**src/rtl/k_alu_result_stage.sv**
```systemverilog
// Writeback-side stage behind K_ALU: derives status flags at accept time and
// holds up to two results in a small FIFO behind a valid/ready handshake.
module k_alu_result_stage #(
  parameter int DATA_W = 32,
  parameter int TAG_W  = 5
) (
  input  logic              clk,
  input  logic              rst,
  input  logic              in_valid,
  output logic              in_ready,
  input  logic [3:0]        in_func,
  input  logic [DATA_W-1:0] in_a,
  input  logic [DATA_W-1:0] in_b,
  input  logic [DATA_W-1:0] in_z,
  input  logic [TAG_W-1:0]  in_rd,
  input  logic              in_wen,
  output logic              out_valid,
  input  logic              out_ready,
  output logic [DATA_W-1:0] out_z,
  output logic [TAG_W-1:0]  out_rd,
  output logic              out_wen,
  output logic [5:0]        out_flags
);

  localparam logic [3:0] FN_ADD  = 4'b0000;
  localparam logic [3:0] FN_SUB  = 4'b0001;
  localparam logic [3:0] FN_DIV  = 4'b0011;
  localparam logic [3:0] FN_ADD4 = 4'b1101;
  localparam logic [3:0] FN_SUB4 = 4'b1110;
  localparam logic [3:0] FN_ILL  = 4'b1111;

  logic [DATA_W-1:0] r_z     [2];
  logic [TAG_W-1:0]  r_rd    [2];
  logic              r_wen   [2];
  logic [5:0]        r_flags [2];
  logic              r_wr_ptr;
  logic              r_rd_ptr;
  logic [1:0]        r_count;

  logic              w_accept;
  logic              w_pop;
  logic [DATA_W-1:0] w_add_wrap;
  logic              w_sa;
  logic              w_sb;
  logic              w_sz;
  logic              w_zero;
  logic              w_carry;
  logic              w_ovf;
  logic              w_dz;
  logic              w_ill;
  logic [5:0]        w_flags;

  assign in_ready  = !rst && (r_count != 2'd2);
  assign out_valid = (r_count != 2'd0);
  assign w_accept  = in_valid && in_ready;
  assign w_pop     = out_valid && out_ready;

  assign out_z     = r_z[r_rd_ptr];
  assign out_rd    = r_rd[r_rd_ptr];
  assign out_wen   = r_wen[r_rd_ptr];
  assign out_flags = r_flags[r_rd_ptr];

  // Carry-out of a wrapping add shows up as the sum falling below an operand.
  assign w_add_wrap = in_a + in_b;
  assign w_sa   = in_a[DATA_W-1];
  assign w_sb   = in_b[DATA_W-1];
  assign w_sz   = in_z[DATA_W-1];
  assign w_zero = (in_z == '0);
  assign w_dz   = (in_func == FN_DIV) && (in_b == '0);
  assign w_ill  = (in_func == FN_ILL);

  always_comb begin
    w_carry = 1'b0;
    w_ovf   = 1'b0;
    case (in_func)
      FN_ADD: begin
        w_carry = (w_add_wrap < in_a);
        w_ovf   = (w_sa == w_sb) && (w_sz != w_sa);
      end
      FN_ADD4: begin
        // a + 4 overflows the width exactly when a >= 2^W - 4
        w_carry = &in_a[DATA_W-1:2];
        w_ovf   = !w_sa && w_sz;
      end
      FN_SUB: begin
        w_carry = (in_a < in_b);
        w_ovf   = (w_sa != w_sb) && (w_sz != w_sa);
      end
      FN_SUB4: begin
        w_carry = (in_a < DATA_W'(4));
        w_ovf   = w_sa && !w_sz;
      end
      default: begin
        w_carry = 1'b0;
        w_ovf   = 1'b0;
      end
    endcase
  end

  assign w_flags = {w_ill, w_dz, w_ovf, w_carry, w_sz, w_zero};

  always_ff @(posedge clk) begin
    if (rst) begin
      r_wr_ptr <= 1'b0;
      r_rd_ptr <= 1'b0;
      r_count  <= 2'd0;
      for (int i = 0; i < 2; i++) begin
        r_z[i]     <= '0;
        r_rd[i]    <= '0;
        r_wen[i]   <= 1'b0;
        r_flags[i] <= '0;
      end
    end else begin
      if (w_accept) begin
        r_z[r_wr_ptr]     <= in_z;
        r_rd[r_wr_ptr]    <= in_rd;
        r_wen[r_wr_ptr]   <= in_wen && !w_ill;
        r_flags[r_wr_ptr] <= w_flags;
        r_wr_ptr          <= ~r_wr_ptr;
      end
      if (w_pop) begin
        r_rd_ptr <= ~r_rd_ptr;
      end
      case ({w_accept, w_pop})
        2'b10:   r_count <= r_count + 2'd1;
        2'b01:   r_count <= r_count - 2'd1;
        default: r_count <= r_count;
      endcase
    end
  end

endmodule

```
**config.mk**
```make
export PLATFORM = ihp-sg13g2
export DESIGN_NAME = k_alu_result_stage
export DESIGN_NICKNAME = d
export VERILOG_FILES = /design/src/rtl/k_alu_result_stage.sv
export SDC_FILE = /design/constraint.sdc
export NUM_CORES = 1
export LEC_CHECK = 0
export ABC_CLOCK_PERIOD_IN_PS = 1400
export BUFFER_PORTS_ARGS = -buffer_cell sg13g2_buf_2
export CAP_MARGIN = 20
export CORE_ASPECT_RATIO = 0.9
export CORE_MARGIN = 20
export CORE_UTILIZATION = 45
export DETAILED_ROUTE_END_ITERATION = 10
export GPL_TIMING_DRIVEN = 0
export PLACE_DENSITY_LB_ADDON = 0.25
export SETUP_SLACK_MARGIN = 0.05
export SLEW_MARGIN = 0
export SYNTH_ARGS = -nofsm -noshare
export SYNTH_HDL_FRONTEND = slang
export SYNTH_SLANG_ARGS = --single-unit
```
**constraint.sdc**
```tcl
create_clock -name clk -period 1.4 [get_ports clk]
set_input_delay 0.21 -clock clk [delete_from_list [all_inputs] [get_ports clk]]
set_output_delay 0.21 -clock clk [all_outputs]
set_load 0.02 [all_outputs]
```
**ihp-sg13g2_excerpts/config.mk**
```make
# Some lines of ihp-sg13g2/config.mk
# A value set with ?= is a default, which the design's own settings replace.
export DONT_USE_CELLS += \
sg13g2_lgcp_1 \
sg13g2_sighold \
sg13g2_slgcp_1 \
sg13g2_dfrbp_2
export IO_PLACER_V ?= Metal2
export IO_PLACER_H ?= Metal3
export MIN_ROUTING_LAYER    ?= Metal2
export MAX_ROUTING_LAYER    ?= Metal5
```
**ihp-sg13g2_excerpts/tech.lef**
```lef
# Some lines of ihp-sg13g2/lef/sg13g2_tech.lef
LAYER Metal2
  TYPE ROUTING ;
  DIRECTION VERTICAL ;
  PITCH 0.48 ;
  WIDTH 0.20 ;
END Metal2
LAYER Metal3
  TYPE ROUTING ;
  DIRECTION HORIZONTAL ;
  PITCH 0.42 ;
  WIDTH 0.20 ;
END Metal3
LAYER Metal4
  TYPE ROUTING ;
  DIRECTION VERTICAL ;
  PITCH 0.48 ;
  WIDTH 0.20 ;
END Metal4
LAYER Metal5
  TYPE ROUTING ;
  DIRECTION HORIZONTAL ;
  PITCH 0.42 ;
  WIDTH 0.20 ;
END Metal5
# Some lines of ihp-sg13g2/lef/sg13g2_stdcell.lef
SITE CoreSite
  CLASS CORE ;
  SIZE 0.48 BY 3.78 ;
END CoreSite
```
**ihp-sg13g2_excerpts/setRC.tcl**
```tcl
# Some lines of ihp-sg13g2/setRC.tcl
# Resistance in kohm and capacitance in pF, per um of wire. Final timing uses extracted values instead.
set_layer_rc -layer Metal2 -resistance 2.53519E-03 -capacitance 1.69121E-04
set_layer_rc -layer Metal3 -resistance 1.54329E-03 -capacitance 1.82832E-04
set_layer_rc -layer Metal4 -resistance 6.31424E-04 -capacitance 1.66454E-04
set_layer_rc -layer Metal5 -resistance 6.84051E-04 -capacitance 8.57431E-05
set_wire_rc -signal -resistance 2.07259E-03 -capacitance 1.73072E-04
set_wire_rc -clock -resistance 2.48603E-03 -capacitance 1.44812E-04
```
**ihp-sg13g2_excerpts/cells.lib**
```liberty
/* Excerpt of the cell library that the flow read, with its values unchanged. It holds, for a
   selection of cell families, the type with the most instances after synthesis of run 1. Some cells
   of the worst setup path after layout of run 1 are included. Delay tables are given for some arcs
   of that path. Where several tables fit an arc's edges, the slowest sets its delay; tables that
   set no delay on this path are left out. Everything else is left out. */
/* ihp-sg13g2/lib/sg13g2_stdcell_typ_1p20V_25C.lib */
library (sg13g2_stdcell_typ_1p20V_25C) {
  delay_model : table_lookup;
  capacitive_load_unit (1,pf);
  leakage_power_unit : "1pW";
  time_unit : "1ns";
  voltage_unit : "1V";
  nom_temperature : 25;
  nom_voltage : 1.2;
  operating_conditions (sg13g2_stdcell_typ_1p20V_25C) {
    process : 1;
    temperature : 25;
    voltage : 1.2;
  }
  lu_table_template (TIMING_DELAY_7x7ds1) {
    variable_1 : input_net_transition;
    variable_2 : total_output_net_capacitance;
  }
  cell (sg13g2_buf_1) {
    area : 7.2576;
    cell_leakage_power : 110.317;
    pin (X) {
      direction : "output";
      function : "A";
      max_capacitance : 0.3;
    }
    pin (A) {
      direction : "input";
      capacitance : 0.00226339;
    }
  }
  cell (sg13g2_buf_2) {
    area : 9.072;
    pin (X) {
      direction : "output";
      function : "A";
      max_capacitance : 0.6;
      timing () {
        related_pin : "A";
        timing_sense : positive_unate;
        timing_type : combinational;
        cell_fall (TIMING_DELAY_7x7ds1) {
          index_1 ("0.0186, 0.0966, 0.174, 0.3294, 0.6408, 1.263, 2.5074");
          index_2 ("0.001, 0.0468, 0.078, 0.1296, 0.216, 0.36, 0.6");
          values ( \
            "0.0610477, 0.122568, 0.157706, 0.215185, 0.311077, 0.470558, 0.736255", \
            "0.0973287, 0.160149, 0.195372, 0.252816, 0.348678, 0.508213, 0.773823", \
            "0.121182, 0.185907, 0.221283, 0.278717, 0.374545, 0.533945, 0.799671", \
            "0.154834, 0.224317, 0.259635, 0.317004, 0.4127, 0.572011, 0.837483", \
            "0.200369, 0.278554, 0.314848, 0.371552, 0.466412, 0.625818, 0.890958", \
            "0.25536, 0.348347, 0.386094, 0.442896, 0.537948, 0.696205, 0.961124", \
            "0.323575, 0.436744, 0.478766, 0.539276, 0.635419, 0.794093, 1.05872" \
          );
        }
      }
    }
    pin (A) {
      direction : "input";
      capacitance : 0.00261926;
    }
  }
  cell (sg13g2_dfrbpq_1) {
    area : 48.9888;
    cell_leakage_power : 510.516;
    pin (Q) {
      direction : "output";
      function : "IQ";
      max_capacitance : 0.3;
    }
    pin (CLK) {
      direction : "input";
      capacitance : 0.00276968;
    }
    pin (D) {
      direction : "input";
      capacitance : 0.00141962;
    }
    pin (RESET_B) {
      direction : "input";
      capacitance : 0.00508666;
    }
    ff (IQ,IQN) {
      clear : "RESET_B'";
      clocked_on : "CLK";
      next_state : "D";
    }
  }
  cell (sg13g2_mux2_1) {
    area : 18.144;
    cell_leakage_power : 246.339;
    pin (X) {
      direction : "output";
      function : "(!S*A0)+(S*A1)";
      max_capacitance : 0.3;
      timing () {
        related_pin : "S";
        timing_sense : negative_unate;
        timing_type : combinational;
        when : "(A0 * !A1)";
        cell_fall (TIMING_DELAY_7x7ds1) {
          index_1 ("0.0186, 0.0966, 0.174, 0.3294, 0.6408, 1.263, 2.5074");
          index_2 ("0.001, 0.0234, 0.039, 0.0648, 0.108, 0.18, 0.3");
          values ( \
            "0.138607, 0.204684, 0.240811, 0.299048, 0.395457, 0.555442, 0.821987", \
            "0.171992, 0.237997, 0.274246, 0.332492, 0.428918, 0.58914, 0.855724", \
            "0.193266, 0.259153, 0.295551, 0.353757, 0.450214, 0.610351, 0.876965", \
            "0.223782, 0.289763, 0.326061, 0.384371, 0.480781, 0.640974, 0.90745", \
            "0.268417, 0.334422, 0.370815, 0.429111, 0.525507, 0.685743, 0.952196", \
            "0.330238, 0.396961, 0.433315, 0.491585, 0.588106, 0.748273, 1.01484", \
            "0.412935, 0.481315, 0.517845, 0.576458, 0.672935, 0.833431, 1.0999" \
          );
        }
      }
    }
    pin (A0) {
      direction : "input";
      capacitance : 0.00278055;
    }
    pin (A1) {
      direction : "input";
      capacitance : 0.00288461;
    }
    pin (S) {
      direction : "input";
      capacitance : 0.00505031;
    }
  }
  cell (sg13g2_nand2b_1) {
    area : 9.072;
    cell_leakage_power : 128.618;
    pin (Y) {
      direction : "output";
      function : "!(!A_N*B)";
      max_capacitance : 0.3;
    }
    pin (A_N) {
      direction : "input";
      capacitance : 0.00224218;
    }
    pin (B) {
      direction : "input";
      capacitance : 0.00302537;
    }
  }
  cell (sg13g2_o21ai_1) {
    area : 9.072;
    cell_leakage_power : 126.64;
    pin (Y) {
      direction : "output";
      function : "!((A1+A2)*B1)";
      max_capacitance : 0.3;
    }
    pin (A1) {
      direction : "input";
      capacitance : 0.00337155;
    }
    pin (A2) {
      direction : "input";
      capacitance : 0.0033406;
    }
    pin (B1) {
      direction : "input";
      capacitance : 0.00320963;
    }
  }
}
```
; Word-level counts from Yosys, hierarchy flattened
; Memories as Yosys holds them, arrays and structs flattened. A register that Yosys moved wholly into a read port is not among the register bits.
; Index checks and enable logic that the tools add are counted.
[totals]
ff_bits = 4
latchBits = 0
ram_bits = 88
romBits = 0
in_bits = 110
out_inout_bits = 46
elab_cells = 77
mem_count = 4
[mem_list]
columns = name, words, word_bits, rd, rd_clocked_by_memory_dff, wr, line
row1 = r_z, 2, 32, 1, 1, 2, 32  ; logic [DATA_W-1:0] r_z [2];
row2 = r_flags, 2, 6, 1, 1, 2, 35  ; logic [5:0] r_flags [2];
row3 = r_rd, 2, 5, 1, 1, 2, 33  ; logic [TAG_W-1:0] r_rd [2];
row4 = r_wen, 2, 1, 1, 1, 2, 34  ; logic r_wen [2];
[classes]
add_sub_neg = 3
mul = 0
n_div = 0
magnitude_cmp = 3
eq_ne = 11
shift = 0
muxes = 28
n_bitwise = 2
reduce_logical = 23
[op_table]
columns = cell, count
row1 = $logic_not 32->1, 2
row2 = $lt 32x32->1, 2
row3 = $add 32x32->32, 1
row4 = $lt 32x3->1 const B, 1
row5 = $mux 32, 1
row6 = $reduce_or 32->1, 1
row7 = $reduce_and 30->1, 1
row8 = $mux 1, 22
row9 = $eq 4x4->1 const B, 3
row10 = $logic_and 1x1->1, 9
row11 = $pmux 1 s4, 2
row12 = $mux 6, 1
row13 = $reduce_or 6->1, 1
row14 = $mux 5, 1
row15 = $reduce_or 5->1, 1
row16 = $eq 4x1->1 const B, 1
row17 = $eq 4x2->1 const B, 1
row18 = $logic_not 1->1, 4
row19 = $logic_not 4->1, 1
row20 = $pmux 2 s2, 1
row21 = $reduce_bool 2->1, 2
row22 = $add 2x1->2 const B, 1
row23 = $eq 2x1->1 const B, 1
row24 = $eq 2x2->1 const B, 1
row25 = other kinds (6), 8

; Logic depth before layout (Yosys ltp)
; Gate-level depths: netlist of run 1.
[logic_depth]
ltp_word = 8
depth_mapped = 9
depth_no_buf = 8

; Least setup slack after synthesis of run 1
; No wires, ideal clock.
[synth_timing]
kind = input -> register
from = input port in_func[0]
to = memory r_flags[0][2]
setup_ns = 0.129
arrival_ns = 1.088
required_time_ns = 1.271
path_slack_ns = 0.183
cell_stages = 9
n_path_buf = 1
cell_sequence = buf_2 -> nor4_2 -> nand3_1 -> a22oi_1 -> inv_1 -> a221oi_1 -> a221oi_1 -> and2_1 -> a22oi_1
[synth_rtl]
columns = item, line
row1 = from (decl), 11  ; input logic [3:0] in_func,
row2 = to (decl), 35

; Use of the excerpt's cells after synthesis of run 1
[synth_cell_usage]
columns = cell, count, total_area_um2
row1 = nand2b_1, 108, 979.8
row2 = o21ai_1, 108, 979.8
row3 = dfrbpq_1, 91, 4458.0
row4 = mux2_1, 44, 798.3
row5 = buf_1, 31, 225.0
row6 = buf_2, 16, 145.2
row7 = types not in the excerpt (28), 374, 3611.9
row8 = all cells, 772, 11197.9

; Cell delays on the worst setup path of the routed design of run 1
; Extracted parasitics: loads include the wires, and delays are computed at the effective capacitance, not at the whole load.
[layout_path_start]
kind = register -> output
launch_clk_at_ns = 0.3007
[layout_arcs]
columns = cell, arc, edges, input_wire_delay_ns, input_slew_ns, output_load_pF, cell_delay_ns
row1 = dfrbpq_2, CLK to Q, rise to rise, 0.0000, 0.0282, 0.0692, 0.2735
row2 = buf_8, A to X, rise to rise, 0.0027, 0.1463, 0.0244, 0.1189
row3 = buf_16, A to X, rise to rise, 0.0005, 0.0311, 0.0693, 0.0748
row4 = mux2_1, S to X, rise to fall, 0.0020, 0.0306, 0.0105, 0.1717
row5 = buf_2, A to X, fall to fall, 0.0001, 0.0555, 0.0090, 0.0891
row6 = buf_8, A to X, fall to fall, 0.0000, 0.0277, 0.0258, 0.0760
[layout_capture]
arrival_ns = 1.1104
required_time_ns = 1.1900
path_slack_ns = 0.0796

==> run metrics, run 1 <==
share of cells above drive strength 1 20.5%; core outline area about 24000 um^2; Layout area overhead 29.7%; Metal3 Use GR between 10% and 20%; simple-gate share of the synthesized area 29.9%; maximum vdd drop 15.8 mV; Clock Latency Late Sink approximately 0.30 ns; pins over their fanout limit 1; largest net degree at the start of global routing 17; violated checks max-fanout violations; mux contribution to synthesized area 7.13%; Die Span Y 190 um; CP dominant cell by count buf_8; Routed Antenna Nets 0; final setup vio count 0; global routing usage on Metal2 22.8%; Avg WL per Cell 27.0 um; slowest stage delay, CP about 0.27 ns; max_cap viols 0; CP Class flop to output pin; Yosys cell types 34; IO buf count 129; TritonCTS clock tree built; GRT Resource Usage Total about 9.7%; global routing usage on Metal4 0.0227%; Max Root-Sink Buffers 2; IO Pins 156; GRT Max-Usage Layer Metal2; Slew HR approximately nine tenths; # Taps 0; number of fill cells in the layout 1296; xor and xnor area share after synthesis 2.07%; largest family of logic cells by synthesized area simple AND/OR/NAND/NOR gates; worst clock skew between 0.015 and 0.02 ns; first-pass GRT wire length 43400 um; gpl congestion 0.548; period utilization 94.3%; clock root buffer buf_8; Final nets 1162; clk slew on worst S/H paths 0.03 ns; placed instance area approximately 13000 um^2; CTS Buf Count 17; vias in the first global route 6401; via count 6063; Max Slew Vio Count 0; antenna violations before repair 0; Fin Hold WS approximately 0.086 ns; PD cells between 500 and 600 nW/um^2; Placement Rows 38; CP Capture Type output pin; min Tclk post-route 1.32 ns; synthesized area 11200 um^2; cells after synthesis 772; P_leak 675 nW; worst hold-check path type primary input to flop; die width 206 um; Worst-Margin Slew 0.242 ns; finished layout cell area 14500 um^2; htree depth 4; Fmax achieved 757 MHz; CP startpoint kind flop; DRC viols 0; sequential element share of the synthesized area 39.8%; clk sinks 91; DPL Wire Length 22900 um; crit-path cells buf_8, buf_16, mux2_1, buf_2, buf_8; crit path DAT 1.11 ns; synth warn 1; RSZ-0062 raised after global routing yes; final core utilization about three fifths; die area ~40000 um^2; post-synthesis compound-gate area fraction 14.1%; Avg Synthesized Cell Area 14.5 um^2; Ant. Diodes 0; Final Hold Fails 0; Worst Path Required 1.19 ns; critical path fanouts, max 8; Post-Route WL 28500 um; status finished with violations; critical path's slowest cell dfrbpq_2; vias per cell approximately 5.7; 1st-pass router iterations 4; DRT iter0 DRCs around 290; #FFs+latches synth between 90 and 100; Initial Util 46.9%; gr ovfl total 0
## stage by stage
stage / power, mW / TNS (ns) / std cells / setup slack (ns)
4_1_cts: 7.30 / 0 / 1048 / 0.0393
6_report: 7.37 / 0 / 1055 / 0.0796
2_1_floorplan: 4.36 / 0 / 862 / 0.183
3_5_place_dp: 4.75 / -4.06 / 1023 / -0.264
3_3_place_gp: 4.72 / -0.248 / 991 / -0.124
5_1_grt: 7.61 / -0.0122 / 1055 / -0.00511
## Yosys cell counts
| master | number | area share (%) |
|---|---|---|
| nand2b_1 | 108 | 8.7 |
| o21ai_1 | 108 | 8.7 |
| nand2_1 | 104 | 6.7 |
| dfrbpq_1 | 91 | 40 |
| mux2_1 | 44 | 7.1 |
| buf_1 | 31 | 2.0 |
| nor4_1 | 28 | 2.7 |
| a21oi_1 | 26 | 2.1 |
| nand3_1 | 25 | 2.0 |
| inv_1 | 23 | 1.1 |
| nand4_1 | 21 | 2.0 |
| nor2_1 | 18 | 1.2 |
| buf_2 | 16 | 1.3 |
| a22oi_1 | 15 | 1.5 |
| nor2b_1 | 13 | 1.1 |
| and2_1 | 11 | 0.89 |
| nor3_1 | 11 | 0.89 |
| xor2_1 | 10 | 1.3 |
| nand3b_1 | 9 | 1.0 |
| or2_1 | 9 | 0.73 |
| a221oi_1 | 8 | 1.0 |
| buf_4 | 8 | 1.0 |
| a21o_1 | 7 | 0.79 |
| buf_8 | 6 | 1.3 |
| xnor2_1 | 6 | 0.78 |
| and4_1 | 5 | 0.65 |
| and3_1 | 3 | 0.34 |
| nor4_2 | 2 | 0.39 |
| and4_2 | 1 | 0.15 |
| dlygate4sd2_1 | 1 | 0.13 |
| or2_2 | 1 | 0.097 |
| or4_1 | 1 | 0.13 |
| or4_2 | 1 | 0.15 |
| tiehi | 1 | 0.065 |
## final cells by class
| cell class | count | area (um^2) | share of cell area (%) |
|---|---|---|---|
| inverter | 23 | 127 | 0.874 |
| tie | 91 | 660 | 4.55 |
| clock inverter | 5 | 27.2 | 0.187 |
| clock buffer | 17 | 749 | 5.16 |
| sequential | 91 | 4460 | 30.7 |
| multi-input combinational | 595 | 5980 | 41.2 |
| buffer | 61 | 733 | 5.04 |
| timing repair buffer | 172 | 1790 | 12.3 |
## path summary, 6_finish.rpt
kind,endpoint,cells past startpoint,slack [ns],start
worst max register to register,r_z[1][16],9,0.16,r_count[0]
worst max-delay path,out_z[31],5,0.08,flop
worst min register to register,r_wen[1],2,0.30,r_wen[1]
worst min-delay path,r_rd[0][0],3,0.09,in_rd[0]
## routing by layer
metal / part of all wire, % / wire [um]
Metal5: 0 / 0
Metal4: 1.9 / 538
Metal3: 47 / 13500
Metal2: 51 / 14500
## flip-flops by register name (all words and copies together) (netlist names), named ones only
register and count:
r_count 2, r_flags 12, r_rd 10, r_rd_ptr 1, r_wen 2, r_wr_ptr 1
r_z 62
## kinds of logic after synthesis
kind of cell	count (synthesis)
buffers and inverters	85
other	1
multiplexers	44
flip-flops	91
AO/OA/AOI/OAI	164
AND/OR/NAND/NOR	371
XOR/XNOR	16
## power by group
| part | internal [mW] | switching [mW] |
|---|---|---|
| combinational | 0.542 | 0.566 |
| clock | 1.72 | 0.807 |
| sequential | 3.69 | 0.0502 |
| total | 5.95 | 1.42 |
## what timing repair did
item,in CTS,in global routing
setup endpoints to repair,90,99
setup buffers,4,7
pin swaps,1,4
gates cloned,0,0
gates resized for setup,25,42
hold buffers,0,0
## placed cells by master (no fill, tap or decap), drive strengths merged, types with 26 or more instances in the layout
| cell type | instances |
|---|---|
| o21ai | 108 |
| nor4 | 30 |
| buf | 249 |
| tiehi | 91 |
| nand2 | 104 |
| inv | 28 |
| nand2b | 108 |
| dfrbpq | 91 |
| a21oi | 26 |
| mux2 | 44 |
## worst max-delay path, delay by kind of cell (launching register included)
kind                   cells  cell delay (ns)
flip-flops                 1             0.27
multiplexers               1             0.17
buffers and inverters      4             0.36
(Power assumes the default switching activity.)
==> inputs of run 2 (changes only) <==
CELL_PAD_IN_SITES_DETAIL_PLACEMENT = 1   (was not set)
CELL_PAD_IN_SITES_GLOBAL_PLACEMENT = 2   (was not set)
CORE_UTILIZATION = 35   (was 45)
==> run 2 against run 1 <==
The run still ends with max-fanout violations unresolved. Power grew 0.41%. Worst hold slack got worse by 0.0040 ns. Utilization is 15 points lower. Sequential power barely moved. Register-to-register slack got worse by 0.03 ns. Sequential cell count did not move. Cell area fell by 0.30%. Final cell count increased by 0.66%. Sequential share of layout area is 0.092 points higher. Clock power about the same. Largest power group unchanged. Highest routed layer is now Metal5.
==> run metrics, run 2 (synthesis results as in run 1) <==
Avg WL per Cell 30.6 um; Max Root-Sink Buffers 2; Hold Startpoint in_rd[2]; Die Span Y 210 um; clk slew on worst S/H paths 0.03 ns; Layout area overhead 29.4%; clk sinks between 90 and 100; Worst Hold Path Cells 3; core outline area 31300 um^2; CTS Buf Count 17; violated checks max-fanout violations; CP Class flop to output pin; reg2reg start r_count[0]; die area 47900 um^2; Ant. Diodes 0; Placement Rows between 40 and 50; most common cell after layout, fill and taps aside buf_2; clock root buffer buf_8; largest net degree at the start of global routing 17; max reg flops 62; Clock Latency Late Sink 0.30 ns; vias in the first global route approximately 6700; max_cap viols 0; Tot Pwr 7.40 mW; TritonCTS clock tree built; WL Metal4 578 um; crit path DAT around 1.1 ns; IO Pins 156; Reg2Reg Setup Slack 0.13 ns; via count 6150; maximum vdd drop 10.3 mV; gpl congestion approximately 0.53; Worst R2R End r_z[1][16]; Slew HR 90.0%; # Taps 0; share of cells above drive strength 1 20.6%; htree depth 4; Reg2Reg Depth 9; register area 4460 um^2; RSZ-0062 raised after global routing yes; gr ovfl total 0; number of fill cells in the layout 2254; antenna violations before repair 0; WL Metal3 15700 um; Post-Route WL 32600 um; die width ~230 um; Hold Path End r_rd[1][2]; IO buf count 129; Final Non-Filler Cells 1062; P_leak around 1000 nW; period utilization 94.8%; status finished with violations; first-pass GRT wire length 48200 um; Final Hold Fails 0; worst hold-check path type primary input to flop; min Tclk post-route 1.33 ns; critical path fanouts, max 8; Initial Util 35.8%; vias per cell roughly 5.8; top flop regs r_z: 62 flops, r_flags: 12 flops, r_rd: 10 flops; Worst Path Required 1.19 ns; Fmax achieved 753 MHz; Routed Antenna Nets 0; Most flops, register r_z; GRT Resource Usage Total 8.86%; Multi-input gate area between 5000 and 6000 um^2; dpl cells 1023; DRT iter0 DRCs about 200; CP Capture Type output pin; most frequent cells in the layout buf_2, nand2b_1, o21ai_1, nand2_1, tiehi; Max Slew Vio Count 0; 1st-pass router iterations 4; Final nets 1169; PD cells 511 nW/um^2; worst clock skew 0.00493 ns; final setup vio count 0; DPL Wire Length 26200 um; hold-fix buffers at CTS 0; Routed Metal2 length ~16000 um; CP startpoint kind flop; Worst-Margin Slew about 0.25 ns; pins over their fanout limit 1; DRC viols 0
==> run 2: changes by cell type in the layout (fill, tap and decap cells not counted) <==
cell    before  now
buf_2      148  157
buf_4       12   11
buf_8       25   21
buf_16      18   17
buf_1       46   50
==> run 2: cell type report <==
type	count	area share (%)
Buffer	61	5.12
Clock buffer	17	5.17
Timing Repair Buffer	179	12.0
Clock inverter	5	0.188
Tie cell	91	4.56
Inverter	23	0.877
Multi-Input combinational cell	595	41.3
Sequential cell	91	30.8
==> run 2: worst max-delay path by stage <==
stage               startpoint       endpoint  slack (ns)  depth (start not counted)
global placement      in_a[18]  r_flags[1][2]       -0.23                          9
global route              flop       out_z[1]      -0.001                          5
finish                    flop       out_z[1]        0.07                          5
floorplan           in_func[0]  r_flags[0][2]        0.18                          9
detailed placement  r_count[0]  r_flags[0][4]       -0.30                         10
CTS                       flop      out_z[31]        0.02                          5
==> run 2: worst max-delay path, cell delays in order, from the launching register on <==
cell and delay [ns]:
dfrbpq_2 0.25, buf_2 0.13, buf_8 0.08, buf_8 0.08
mux2_1 0.18, buf_2 0.11
==> run 2: per-layer routing <==
layer	vias to the layer above	track usage, %	share of wire (%)
Metal3	76	15.7	48
Metal5	-	0	0.10
Metal1	3235	-	-
Metal2	2837	20.0	50
Metal4	2	0.0723	1.8
==> run 2: per-stage QoR <==
step	setup slack [ns]	setup TNS [ns]	hold slack, ns	util, %	instance area (um^2)
after floorplan	0.183	0	0.271	-	11900
after global placement	-0.231	-0.461	0.284	41.6	13000
after detailed placement	-0.297	-6.26	0.289	42.4	13300
after CTS	0.0210	0	0.0661	45.8	14300
after global routing	-0.00133	-0.00168	0.0667	46.3	14500
final	0.0726	0	0.0817	46.3	14500
==> run 2: timing repair <==
action                     4_1_cts  5_1_grt
resized for setup               45       14
setup buffers                    8       11
setup endpoints to repair      111       87
pin swaps                        1        5
==> run 2: power by group <==
group	internal, mW	switching (mW)
combinational	0.520	0.585
sequential	3.69	0.0491
clock	1.72	0.840
total	5.93	1.47
==> inputs of run 3 (changes only) <==
CTS_BUF_LIST = sg13g2_buf_2 sg13g2_buf_4 sg13g2_buf_8   (was not set)
PLACE_DENSITY_LB_ADDON = 0.1   (was 0.25)
==> run 3 against run 2 <==
The run still ends with max-fanout violations unresolved. Critical path depth rose by 5. Power down 14%. Clock-buffer cell count is the same. Die area is the same. Sequential power about the same. Sequential share of layout area rose by 1.2 points. Clock power decreased by 38%. Fmax rose by 3.3%. Via count decreased by 1.5%. Non-clock buffer count fell by 4. Cell area decreased by 3.7%. Largest power group unchanged.
==> run metrics, run 3 (synthesis results as in run 1) <==
violated checks max-fanout violations; Slew HR approximately nine tenths; pins over their fanout limit 1; # Taps 0; setup TNS 0 ns; Layout area overhead 24.5%; Final Hold Fails 0; CP startpoint kind primary input; status finished with violations; Placement Rows 44; antenna violations before repair 0; Max Root-Sink Buffers 2; Initial Util 35.8%; Final nets 1165; worst hold-check path type primary input to flop; first-pass GRT wire length 48200 um; via count 6055; IO Pins 156; finished layout cell area around 14000 um^2; gr ovfl total 0; Most flops, register r_z; htree depth 4; die area 47900 um^2; GRT Resource Usage Total between 8 and 9%; final setup vio count 0; CP Class primary input to flop; maximum vdd drop 11.4 mV; vias in the first global route 6728; Ant. Diodes 0; CP Launch Point in_a[27]; Fmax achieved 778 MHz; share of cells above drive strength 1 19.6%; Final Non-Filler Cells ~1100; Worst Path Required 1.52 ns; Routed Antenna Nets 0; most frequent cells in the layout buf_2, nand2b_1, o21ai_1, nand2_1, tiehi; Post-Route WL approximately 32000 um; max_cap viols 0; top flop regs r_z: 62 flops, r_flags: 12 flops, r_rd: 10 flops; clk slew on worst S/H paths 0.03 ns; worst clock skew 0.00391 ns; CTS Buf Count 17; DRT iter0 DRCs 205; RSZ-0062 raised after global routing yes; DRC viols 0; hold-fix buffers at CTS 0; CP Capture Type flop; DPL Wire Length ~26000 um; Reg2Reg Setup Slack between 0.1 and 0.15 ns; dpl cells 1023; P_leak about 1100 nW; vias per cell 5.72; max reg flops 62; largest net degree at the start of global routing 17; PD cells 458 nW/um^2; die width 229 um; clk sinks 91; crit path DAT ~1.4 ns; Clock Latency Late Sink 0.24 ns; period utilization between 90% and 100%; Max Slew Vio Count 0; min Tclk post-route 1.29 ns; Tot Pwr roughly 6.4 mW; final core utilization 44.6%; reg2reg start r_count[0]; Avg WL per Cell 30.3 um; IO buf count 129; Hold Startpoint in_rd[0]; 1st-pass router iterations 4; gpl congestion 0.535; core outline area 31300 um^2; clock root buffer buf_8; Worst-Margin Slew 0.294 ns; Die Span Y about 210 um; placed instance area about 13000 um^2; TritonCTS clock tree built; most common cell after layout, fill and taps aside buf_2; critical path fanouts, max 6
==> run 3: cell types whose count changed in the layout (fill, tap and decap cells not counted), moves of 2 or more <==
cell    change
buf_8       +7
mux2_1      +2
buf_16     -17
buf_1       +7
mux2_2      -2
buf_4       +5
buf_2       -6
==> run 3: per-layer routing <==
| metal | global-route usage, % | wire length (um) | up-vias |
|---|---|---|---|
| Metal5 | 0 | 0 | - |
| Metal4 | 0 | 338 | 0 |
| Metal3 | 16.0 | 15800 | 58 |
| Metal2 | 19.8 | 15900 | 2776 |
| Metal1 | - | - | 3221 |
==> run 3: final cells by class <==
type,count,area [um^2]
plain buffers,61,684
clock buffers,17,401
flip-flops and latches,91,4460
fillers,2288,17300
clock inverters,5,27.2
inverters,23,127
repair buffers,175,1610
multi-input cells,595,5980
tie cells,91,660
==> run 3: critical path: stages <==
cell and delay (ns):
buf_2 0.09, nand2b_1 0.09, nor2b_1 0.16, nand4_1 0.16, nor4_2 0.21, and4_1 0.20
a21oi_1 0.07, nand4_1 0.06, buf_4 0.10, a22oi_1 0.05
==> run 3: what timing repair did <==
| item | in CTS | in global routing |
|---|---|---|
| gates resized for setup | 29 | 12 |
| setup endpoints to repair | 106 | 57 |
| pin swaps | 1 | 6 |
| setup buffers | 8 | 8 |
==> run 3: path summary, 6_finish.rpt <==
kind | endpoint | cells past startpoint
setup / recovery | r_flags[0][2] | 10
hold / removal | r_rd[1][0] | 3
setup reg to reg | r_z[1][16] | 9
hold reg to reg | r_flags[1][5] | 2
==> run 3: stage by stage <==
stage / hold slack [ns] / setup WS, ns
after floorplan: 0.271 / 0.183
after global placement: 0.285 / -0.215
after detailed placement: 0.290 / -0.362
after CTS: 0.122 / 0.0474
after global routing: 0.124 / 0.0198
final: 0.143 / 0.115
==> run 3: where the power goes <==
| group | internal, mW | switching [mW] |
|---|---|---|
| clock | 0.896 | 0.703 |
| combinational | 0.484 | 0.575 |
| sequential | 3.69 | 0.0482 |
| total | 5.06 | 1.33 |
